==> src/rtl/mult_seq_core.sv <==
// Sequential unsigned DW x DW multiplier: four half-width partial products over four cycles,
// driving a downstream output register. Optional MULT_SEQ_ERR_EN adds a sticky start-while-busy err.
module mult_seq_core #(
    parameter int unsigned DW = 8
) (
    input  logic            clk,
    input  logic            sclr,
    input  logic            start,
    input  logic [DW-1:0]   a,
    input  logic [DW-1:0]   b,
    output logic [2*DW-1:0] product_out,
    output logic            busy,
    output logic            done,
    output logic            reg_clk_ena,
    output logic            reg_sclr_n
`ifdef MULT_SEQ_ERR_EN
    ,
    output logic            err
`endif
);

    localparam int unsigned HW  = DW / 2;
    localparam int unsigned PPW = 2 * HW;
    localparam int unsigned PW  = 2 * DW;

    typedef enum logic [2:0] {
        IDLE  = 3'd0,
        LSB   = 3'd1,
        MID_A = 3'd2,
        MID_B = 3'd3,
        MSB   = 3'd4,
        DONE  = 3'd5
    } state_t;

    state_t          state, state_next;
    logic [DW-1:0]   a_q, b_q, a_next, b_next;
    logic [PW-1:0]   acc, acc_next;
    logic [HW-1:0]   op_a, op_b;
    logic [PPW-1:0]  pp;
    logic [PW-1:0]   pp_shifted;

    // One shared half-width multiplier; operand halves and shift are selected by state
    always_comb begin
        op_a       = a_q[HW-1:0];
        op_b       = b_q[HW-1:0];
        if (state == MID_A || state == MSB) op_a = a_q[DW-1:HW];
        if (state == MID_B || state == MSB) op_b = b_q[DW-1:HW];
        pp         = PPW'(op_a) * PPW'(op_b);
        pp_shifted = PW'(pp);
        case (state)
            MID_A, MID_B: pp_shifted = PW'(pp) << HW;
            MSB:          pp_shifted = PW'(pp) << DW;
            default:      pp_shifted = PW'(pp);
        endcase
    end

    always_comb begin
        state_next = state;
        acc_next   = acc;
        a_next     = a_q;
        b_next     = b_q;
        case (state)
            IDLE: begin
                if (start) begin
                    a_next     = a;
                    b_next     = b;
                    acc_next   = '0;
                    state_next = LSB;
                end
            end
            LSB: begin
                acc_next   = pp_shifted;
                state_next = MID_A;
            end
            MID_A: begin
                acc_next   = acc + pp_shifted;
                state_next = MID_B;
            end
            MID_B: begin
                acc_next   = acc + pp_shifted;
                state_next = MSB;
            end
            MSB: begin
                acc_next   = acc + pp_shifted;
                state_next = DONE;
            end
            DONE:    state_next = IDLE;
            default: state_next = IDLE;
        endcase
    end

    // busy/done are registered copies of the next state so they track state without decode glitches
    always_ff @(posedge clk) begin
        if (sclr) begin
            state <= IDLE;
            acc   <= '0;
            a_q   <= '0;
            b_q   <= '0;
            busy  <= 1'b0;
            done  <= 1'b0;
        end else begin
            state <= state_next;
            acc   <= acc_next;
            a_q   <= a_next;
            b_q   <= b_next;
            busy  <= (state_next != IDLE);
            done  <= (state_next == DONE);
        end
    end

`ifdef MULT_SEQ_ERR_EN
    always_ff @(posedge clk) begin
        if (sclr) begin
            err <= 1'b0;
        end else if (start && busy) begin
            err <= 1'b1;
        end
    end
`endif

    // Downstream register loads the final product once, or clears alongside our reset
    assign product_out = acc;
    assign reg_clk_ena = sclr | done;
    assign reg_sclr_n  = ~sclr;

endmodule
==> config.mk <==
export PLATFORM = asap7
export DESIGN_NAME = mult_seq_core
export DESIGN_NICKNAME = d
export VERILOG_FILES = /design/src/rtl/mult_seq_core.sv
export SDC_FILE = /design/constraint.sdc
export NUM_CORES = 1
export LEC_CHECK = 0
export ABC_CLOCK_PERIOD_IN_PS = 2090
export BUFFER_PORTS_ARGS = -buffer_cell BUFx2_ASAP7_75t_R
export CAP_MARGIN = 20
export CELL_PAD_IN_SITES_DETAIL_PLACEMENT = 1
export CELL_PAD_IN_SITES_GLOBAL_PLACEMENT = 1
export CORE_MARGIN = 1
export CORE_UTILIZATION = 51
export CORNER = WC
export DETAILED_ROUTE_END_ITERATION = 7
export PLACE_DENSITY_LB_ADDON = 0.25
export SETUP_SLACK_MARGIN = 20.0
export SYNTH_ARGS = -nofsm -noshare
export SYNTH_HDL_FRONTEND = slang
export SYNTH_SLANG_ARGS = --single-unit
==> constraint.sdc <==
# times in ps, capacitances in fF
create_clock -name clk -period 2090 [get_ports clk]
set_clock_uncertainty 5 [all_clocks]
set_input_delay 522.5 -clock clk [delete_from_list [all_inputs] [get_ports clk]]
set_output_delay 522.5 -clock clk [all_outputs]
set_load 2 [all_outputs]
# ---- Yosys cells after proc, flatten, opt, wreduce, memory -nomap -nowiden
# Index checks and enable logic that the tools add are counted.
dict set report word_totals {
  word_cells 32
  output_inout_bits 20
  reg_bits 37
}
dict set report op_classes {
  n_reduce_logical 9
  n_eq_ne 6
  n_mux 7
  multipliers 1
  bitwise 2
  add_sub_neg 1
}
# op n
set ops {}
lappend ops {{16-bit one-hot mux with 3 select lines} 1}
lappend ops {{16-bit one-hot mux with 2 select lines} 1}
lappend ops {{16-bit adder} 1}
lappend ops {{16-bit 2-to-1 mux} 1}
lappend ops {{3-bit one-hot mux with 5 select lines} 1}
lappend ops {{4-bit by 4-bit multiplier with 8-bit output} 1}
lappend ops {{4-bit 2-to-1 mux} 2}
lappend ops {{3-bit by 2-bit == test with 1-bit output, second input constant} 2}
lappend ops {{3-bit == test, second input constant} 2}
lappend ops {{3-bit nonzero test} 2}
lappend ops {{2-bit AND reduction} 2}
lappend ops {{3-bit by 1-bit == test with 1-bit output, second input constant} 1}
lappend ops {{3-bit zero test} 1}
lappend ops {{3-bit 2-to-1 mux} 1}
lappend ops {{3-bit OR reduction} 1}
lappend ops {{1-bit logical OR} 2}
lappend ops {{2-bit != test, second input constant} 1}
lappend ops {{2-bit OR reduction} 1}
lappend ops {{1-bit inverter} 1}
lappend ops {{1-bit OR} 1}

# ---- Longest topological paths before layout
# Gate-level depths: netlist of the first run.
dict set report depth {
  word_depth 7
  depth_mapped 25
  depth_no_buf 22
}

# ---- Worst setup path before layout of the first run
# OpenSTA, ideal clock, no wires.
dict set report synth_path {
  kind {reg-to-reg}
  startpoint {register state[2]}
  endpoint {register acc[14], in the netlist product_out[14]}
  arrival_ps 1239.9
  slack_ps 817.5
  stages_incl_launch_ff 25
  path_buffers 3
  t_required_ps 2057.4
  setup_time_ps 27.6
  cell_sequence {DFFHQNx1 BUFx6f BUFx2 AND4x1 AO221x1 NAND2x1 XOR2x2 XNOR2x2 FAx1 FAx1 INVx1 OR3x1 FAx1 INVx1 MAJx2 INVx1 FAx1 MAJx2 AND4x1 OA31x2 OR4x1 AND5x1 OR2x2 AO32x1 BUFx2}
}
dict set report synth_via {
  elab_chain_cells 7
}
# element line
set synth_rtl {}
lappend synth_rtl {{from (decl)} 35} ;# state_t state, state_next;
lappend synth_rtl {{from (signal assigned)} 102} ;# state <= state_next;
lappend synth_rtl {{3-bit by 2-bit == test with 1-bit output, or another cell as far along} {46, 50, 62}}
lappend synth_rtl {{1-bit logical OR, on equally long branches} {46, 47}}
lappend synth_rtl {{4-bit 2-to-1 mux, on equally long branches} {46, 47}}
lappend synth_rtl {{4-bit by 4-bit multiplier with 8-bit output} 48} ;# pp = PPW'(op_a) * PPW'(op_b);
lappend synth_rtl {{16-bit one-hot mux with 2 select lines} 50} ;# case (state)
lappend synth_rtl {{16-bit adder} {76, 80, 84}}
lappend synth_rtl {{16-bit one-hot mux with 3 select lines} 62} ;# case (state)
lappend synth_rtl {{to (signal assigned)} 103} ;# acc <= acc_next;
lappend synth_rtl {{to (decl)} 37} ;# logic [PW-1:0] acc, acc_next;
# Parallel ways exist; a longest one is shown, timed or not.
# A chain may end at the register's enable or synchronous reset.

# ---- Worst setup path after layout of the first run
dict set report layout_path {
  startpoint {register state[0]}
  endpoint {register acc[14], in the netlist product_out[14]}
}
# Same word-level chain as after synthesis.

==> metrics.md, run 1 <==
| Metric | Value |
|---|---|
| Final cell count without fillers | `511` |
| Worst R2R End | `product_out[14]$_SDFFE_PP0P_` |
| WHS Path Cells | `1` |
| Fill cells | `around 760` |
| Comb pwr share | `47.1%` |
| Synthesis-to-finish area growth | `4.56%` |
| Kind of critical path | `register to register` |
| WHS Endpoint | `product_out[13]$_SDFFE_PP0P_` |
| Routing usage on M4 | `under 10%` |
| Arrival time at the worst endpoint | `1566 ps` |
| Top Usage Layer GRT | `M3` |
| Total negative setup slack | `0 ps` |
| Initial Utilization | `a little over 50%` |
| Largest net degree at the start of global routing | `33` |
| Top post-synthesis cells by area | `DFFHQNx1 (21%), XNOR2x2 (7.4%), OA211x2 (7.2%)` |
| Hold_buf cts | `0` |
| DRC viols | `0` |
| Net Switching | `roughly 22 uW` |
| DP Wirelength | `between 800 and 900 um` |
| Vias in the first global route | `roughly 3700` |
| Worst Min Path Start | `product_out[13]$_SDFFE_PP0P_` |
| # rows | `37` |
| R2R setup slack | `about 580 ps` |
| Slew Limit Fails | `0` |
| Die boundary width | `between 10 and 15 um` |
| Post-Syn Area | `roughly 52 um^2` |
| Crit end category | `register` |
| Post-Syn Instances | `about 430` |
| Slowest CP cell | `DFFHQNx1` |
| Fin crit period | `1508 ps` |
| CP Launch Type | `register` |
| Worst-Margin Slew | `approximately 250 ps` |
| CORE AREA | `100 um^2` |
| Cell depth of the worst flop-to-flop path | `22` |
| Status | `finished, final reports clean` |
| Net Count, Synth | `roughly 460` |
| CTS buffer count | `5` |
| Peak supply drop | `0.000349 V` |
| Critical path's largest stage delay | `193 ps` |
| P_int | `33.8 uW` |
| Congestion Overflow GR | `0` |
| Share of layout cells above drive strength 1 | `between 40% and 50%` |
| Routed wire length | `roughly 1000 um` |
| Reg clk slew, reported paths | `between 60 and 70 ps` |
| Initial DRC count | `around 100` |
| Flops & latches, synth | `37` |
| Seq/Total Area, Yosys | `about a fifth` |
| # IOs | `39` |
| Sink Count | `37` |
| Chip Height | `around 12 um` |
| Synth Warn # | `1` |
| NumNets Final | `between 400 and 500` |
| Drt wl/cell | `between 1.5 and 2 um` |
| Post-CTS setup repair buffer count | `0` |
| CTS H-tree lvls | `2` |
| Part of the power in registers | `36.8%` |
| Number of cells after detailed placement | `just over 500` |
| Final period utilization | `between 70% and 80%` |
| Fmax | `~660 MHz` |
| Hold WC Path Type | `register to register` |
| Clock Latency Late Sink | `86 ps` |
| Via-to-Cell Ratio | `around 7.3` |
| Worst EP required | `about 2100 ps` |
| Fraction of registers with async set/reset | `0%` |
| Mean post-synth cell area | `around 0.12 um^2` |
| Switching Share | `39.2%` |
| Placer Congestion | `roughly 0.56` |
| Reg-to-Reg Start | `state[0]$_SDFF_PP0_` |
| M3 usage | `roughly a fifth` |
| Global-route wire length before repair | `between 1500 and 2000 um` |
| Normalized max-slew margin | `21.3%` |
| Top cell type by total area after synthesis | `DFFHQNx1` |
| Root Driver | `BUFx2` |
| Worst-path cell chain | `INVx1, AND3x1, AO222x2, NAND2x1, XOR2x2, XNOR2x2, FAx1, FAx1, INVx1, OR3x1, FAx1, INVx1, MAJx2, INVx1, FAx1, MAJx2, AND4x1, OA31x2, OR4x1, AND5x1, OR2x2, AO32x1` |
| Clock Power Share | `16.1%` |
| PD cells | `1040 mW/mm^2` |
| Antenna-violating nets left | `0` |
| GRT Overall Usage | `approximately 8.6%` |
| RSZ-0062 raised after global routing | `false` |
| Total die area | `~150 um^2` |
| Post-CTS Resized | `0` |
| Top_reg_cell synth | `DFFHQNx1` |
| Via Count | `3714` |
| Area share of the largest cell type after synthesis | `about a fifth` |
| Leak | `between 600 and 700 nW` |
| DR pass1 iterations | `3` |
| Max cap viols | `0` |
| TritonCTS clock tree | `done` |
| Crit path max fanout | `20` |
| Final hold violation count | `0` |
| Count of input and output buffers | `38` |
| ANT cells | `0` |
| GR Util M2 | `a little under a fifth` |
| Synth unique cells | `44` |
| Buffer levels on the longest clock path | `2` |
| Final setup fails | `0` |
[final cells by class]
type,count,area (um^2),share of cell area (%)
multi-input combinational,312,36.2,66.4
tap,74,2.16,3.96
clock buffer,5,0.365,0.670
inverter,39,1.71,3.13
timing repair buffer,41,2.99,5.49
clock inverter,3,0.262,0.482
sequential,37,10.8,19.8
[sequential cells by signal, indices dropped and copies added (netlist names)]
register / flops
busy: 1
state: 3
b_q: 8
done: 1
a_q: 8
product_out: 16
[worst max-delay path, delay by kind of cell (launching register included)]
kind | cells | cell delay [ps]
compound gates | 3 | 182
flops | 1 | 193
buf+inv | 4 | 185
xor+xnor | 2 | 96
simple gates | 7 | 309
fa+ha+maj | 6 | 507
[kinds of logic (layout without fill, tap and decap cells)]
kind of cell	count (synthesis)	in the layout	synth area share, %
AOI/OAI and AO/OA	117	117	28.0
xor gates and xnor gates	36	36	11.2
adders and majority gates	19	19	5.49
buffers and inverters	82	88	9.80
DFF	37	37	20.7
and+or+nand+nor	140	140	24.8
[cell usage after synthesis (all sizes together), types with 7 or more instances]
cell,n
XNOR2,27
OA211,32
MAJ,14
NAND2,40
AO21,18
OAI21,7
INV,39
OR2,17
OR3,19
AND2,24
NOR2,12
AND3,16
DFFHQN,37
BUF,43
AOI211,7
AOI21,9
OA21,17
XOR2,9
[power groups by stage]
stage                     Sequential [mW]  Combinational (mW)  Clock (mW)
after floorplan                    0.0208              0.0256           0
after global placement             0.0216              0.0266           0
after detailed placement           0.0216              0.0268           0
after CTS                          0.0209              0.0269     0.00909
after global routing               0.0211              0.0282     0.00977
final                              0.0209              0.0267     0.00912
[per-stage QoR]
step / power (mW) / cell area, um^2 / hold WS [ps] / setup WS, ps / util (%)
after floorplan: 0.0464 / 52.1 / 80.1 / 818 / -
after global placement: 0.0481 / 53.8 / 85.2 / 633 / 53.6
after detailed placement: 0.0484 / 53.8 / 86.8 / 593 / 53.6
after CTS: 0.0569 / 54.4 / 85.6 / 580 / 54.3
after global routing: 0.0590 / 54.4 / 89.7 / 505 / 54.3
final: 0.0567 / 54.4 / 84.6 / 582 / 54.3
[metal layers]
metal	vias up	share of wire, %	routed length [um]
M1	1486	-	-
M2	2086	39	389
M3	118	54	541
M4	24	5.5	55
M5	0	1.8	18
M6	0	0	0
M7	-	0	0
[cells in the final DEF (no fill, tap or decap), types with 7 or more instances in the layout]
master	n
DFFHQNx1	37
NOR2x1	12
XOR2x2	9
OR3x1	19
AND3x1	16
AOI211x1	7
INVx1	39
OAI21x1	7
MAJx2	14
AOI21x1	9
BUFx2	46
OR2x2	17
OA21x2	17
AO21x1	18
XNOR2x2	24
AND2x2	21
OA211x2	32
NAND2x1	38
[worst max-delay path by stage]
stage,startpoint,end,slack (ps),cells past startpoint
final,state[0]$_SDFF_PP0_,product_out[14]$_SDFFE_PP0P_,582,22
after detailed placement,state[0]$_SDFF_PP0_,product_out[14]$_SDFFE_PP0P_,593,22
after global placement,state[0]$_SDFF_PP0_,product_out[14]$_SDFFE_PP0P_,633,22
after global routing,state[0]$_SDFF_PP0_,product_out[14]$_SDFFE_PP0P_,505,22
after CTS,state[0]$_SDFF_PP0_,product_out[14]$_SDFFE_PP0P_,580,22
after floorplan,state[2]$_SDFF_PP0_,product_out[14]$_SDFFE_PP0P_,818,24
No activity file was read; power rests on OpenSTA's default activity.
==> run 2, diff against run 1 <==
--- a/config.mk
+++ b/config.mk
@@ -5,13 +5,13 @@
 export SDC_FILE = /design/constraint.sdc
 export NUM_CORES = 1
 export LEC_CHECK = 0
-export ABC_CLOCK_PERIOD_IN_PS = 2090
+export ABC_CLOCK_PERIOD_IN_PS = 1529
 export BUFFER_PORTS_ARGS = -buffer_cell BUFx2_ASAP7_75t_R
 export CAP_MARGIN = 20
 export CELL_PAD_IN_SITES_DETAIL_PLACEMENT = 1
 export CELL_PAD_IN_SITES_GLOBAL_PLACEMENT = 1
 export CORE_MARGIN = 1
-export CORE_UTILIZATION = 51
+export CORE_UTILIZATION = 47
 export CORNER = WC
 export DETAILED_ROUTE_END_ITERATION = 7
 export PLACE_DENSITY_LB_ADDON = 0.25
==> constraint.sdc (replaced) <==
# times in ps, capacitances in fF
create_clock -name clk -period 1529 [get_ports clk]
set_clock_uncertainty 5 [all_clocks]
set_input_delay 382.25 -clock clk [delete_from_list [all_inputs] [get_ports clk]]
set_output_delay 382.25 -clock clk [all_outputs]
set_load 2 [all_outputs]
==> run 2 against run 1 <==
  * Worst hold slack gained 4.2 ps
  * Total power is 45% higher
  * Global-route usage decreased by 0.25 points
  * Count of clock-buffer cells in the layout increased by 2
  * Final cell count rose by 0.78%
  * Sequential share of layout area shrank 0.20 points
  * Largest cell class unchanged
  * Largest power group unchanged
  * Highest routed layer unchanged
==> metrics.md, run 2 (synthesis gave the netlist of run 1 again) <==
| Metric | Value |
|---|---|
| Vias in the first global route | `3686 (-0.027%)` |
| TritonCTS clock tree | `done` |
| M3 usage | `16.6% (-2.4 points)` |
| Leak | `706 nW (+1.6%)` |
| ANT cells | `0 (unchanged)` |
| Max cap viols | `0 (unchanged)` |
| Final design instance area without fill | `55.0 um^2 (+1.0%)` |
| Drt wl/cell | `2.00 um (+1.9%)` |
| PD cells | `1500 mW/mm^2 (+44%)` |
| Hold Worst Slack | `88.8 ps (+4.22 ps)` |
| NumNets Final | `462 (+0.43%)` |
| DP Wirelength | `811 um (+0.19%)` |
| CP Launch Type | `register` |
| CORE AREA | `107 um^2 (+7.1%)` |
| Fmax | `690 MHz (+4.0%)` |
| Largest net degree at the start of global routing | `33 (unchanged)` |
| GR Util M2 | `20.0% (+1.7 points)` |
| CTS buffer count | `5 (unchanged)` |
| Post-CTS setup repair buffer count | `0 (unchanged)` |
| DRC viols | `0 (unchanged)` |
| Crit end category | `register` |
| Global-route wire length before repair | `1700 um (+0.65%)` |
| Share of layout cells above drive strength 1 | `46.7% (+0.24 points)` |
| R2R setup slack | `79 ps (-503 ps)` |
| Final period utilization | `94.9% (+23 points)` |
| Die boundary width | `12.5 um (+3.5%)` |
| Top Usage Layer GRT | `M2` |
| Sink Count | `37 (unchanged)` |
| Buffer levels on the longest clock path | `2 (unchanged)` |
| Antenna-violating nets left | `0 (unchanged)` |
| Congestion Overflow GR | `0 (unchanged)` |
| # rows | `38 (+2.7%)` |
| Total negative setup slack | `0 ps (unchanged)` |
| Total die area | `157 um^2 (+7.1%)` |
| Crit path max fanout | `12 (-40%)` |
| Peak supply drop | `0.000560 V (+60%)` |
| Synthesis-to-finish area growth | `5.66%` |
| Clock Latency Late Sink | `84 ps (-2 ps)` |
| Hold_buf cts | `0 (unchanged)` |
| Initial DRC count | `72 (-31%)` |
| Most frequent cells in the layout | `BUFx2 (48), INVx1 (39), NAND2x1 (38), DFFHQNx1 (37), OA211x2 (32)` |
| Placer Congestion | `0.545 (-3.3%)` |
| Placed Instance Area | `54.0 um^2 (+0.38%)` |
| Routing usage on M4 | `2.03% (-0.076 points)` |
| Root Driver | `BUFx2` |
| Via Count | `3761 (+1.3%)` |
| Routed wire length | `1030 um (+2.7%)` |
| Worst EP required | `1586 ps (-562 ps)` |
| Kind of critical path | `register to register` |
| Arrival time at the worst endpoint | `1507 ps (-59 ps)` |
| Via-to-Cell Ratio | `7.30 (+0.48%)` |
| Commonest non-fill, non-tap cell in the layout | `BUFx2` |
| CTS H-tree lvls | `2 (unchanged)` |
| Max reg flops | `16 (unchanged)` |
| Slew Limit Fails | `0 (unchanged)` |
| Initial Utilization | `48.4% (-3.4 points)` |
| Status | `finished, final reports clean` |
| Post-CTS Resized | `0 (unchanged)` |
| Chip Height | `12.5 um (+3.5%)` |
| # IOs | `39 (unchanged)` |
| Final hold violation count | `0 (unchanged)` |
| RSZ-0062 raised after global routing | `false` |
| Hold WC Path Type | `register to register` |
| Normalized max-slew margin | `25.3% (+4.0 points)` |
| GRT Overall Usage | `8.33% (-0.25 points)` |
| Final setup fails | `0 (unchanged)` |
| Reg clk slew, reported paths | `63 ps (-2 ps)` |
| Count of input and output buffers | `38 (unchanged)` |
| Worst-Margin Slew | `239 ps (-12.9 ps)` |
| DR pass1 iterations | `3 (unchanged)` |
| Fin crit period | `1450 ps (-58.0 ps)` |
==> run 2: cell count changes in the layout (fill, tap and decap cells not counted), sizes merged <==
cell  before  now
INV       42   40
BUF       46   50
==> run 2: per-layer routing <==
metal | vias up | part of all wire (%) | routed length, um
M4 | 29 | 6.3 | 65
M2 | 2121 | 43 | 444
M6 | 0 | 0 | 0
M5 | 0 | 2.2 | 23
M7 | - | 0 | 0
M1 | 1486 | - | -
M3 | 125 | 48 | 497
==> run 2: final timing paths <==
check | start | to | cells past startpoint
worst max-delay path | state[0]$_SDFF_PP0_ | product_out[14]$_SDFFE_PP0P_ | 22
worst min-delay path | product_out[13]$_SDFFE_PP0P_ | product_out[13]$_SDFFE_PP0P_ | 1
worst max register to register | state[0]$_SDFF_PP0_ | product_out[14]$_SDFFE_PP0P_ | 22
worst min register to register | product_out[13]$_SDFFE_PP0P_ | product_out[13]$_SDFFE_PP0P_ | 1
==> run 2: final cells by class <==
type	instances	area (um^2)
Clock buffer	7	0.919
Clock inverter	1	0.0729
Fill cell	776	52.5
Inverter	39	1.71
Multi-Input combinational cell	312	36.2
Sequential cell	37	10.8
Tap cell	76	2.22
Timing Repair Buffer	43	3.13
==> run 2: power by group <==
part / internal [mW] / switching, mW
sequential: 0.0257 / 0.00263
combinational: 0.0171 / 0.0191
clock: 0.00890 / 0.00829
total: 0.0516 / 0.0300
==> run 2: stage by stage <==
stage | instances | utilization, % | setup slack [ps] | power [mW]
after floorplan | 431 | - | 257 | 0.0632
after global placement | 507 | 50.3 | 134 | 0.0657
after detailed placement | 507 | 50.3 | 101 | 0.0660
after CTS | 515 | 51.2 | 82.6 | 0.0827
after global routing | 515 | 51.2 | 21.9 | 0.0853
final | 515 | 51.2 | 78.7 | 0.0824
==> run 2: critical path: stages, from the launching register on <==
cell	delay, ps
DFFHQNx1	152
INVx1	84
AND3x1	46
AO222x2	93
NAND2x1	35
XOR2x2	40
XNOR2x2	57
FAx1	182
FAx1	127
INVx1	42
OR3x1	40
FAx1	40
INVx1	26
MAJx2	45
INVx1	19
FAx1	61
MAJx2	61
AND4x1	56
OA31x2	55
OR4x1	28
AND5x1	65
OR2x2	33
AO32x1	33
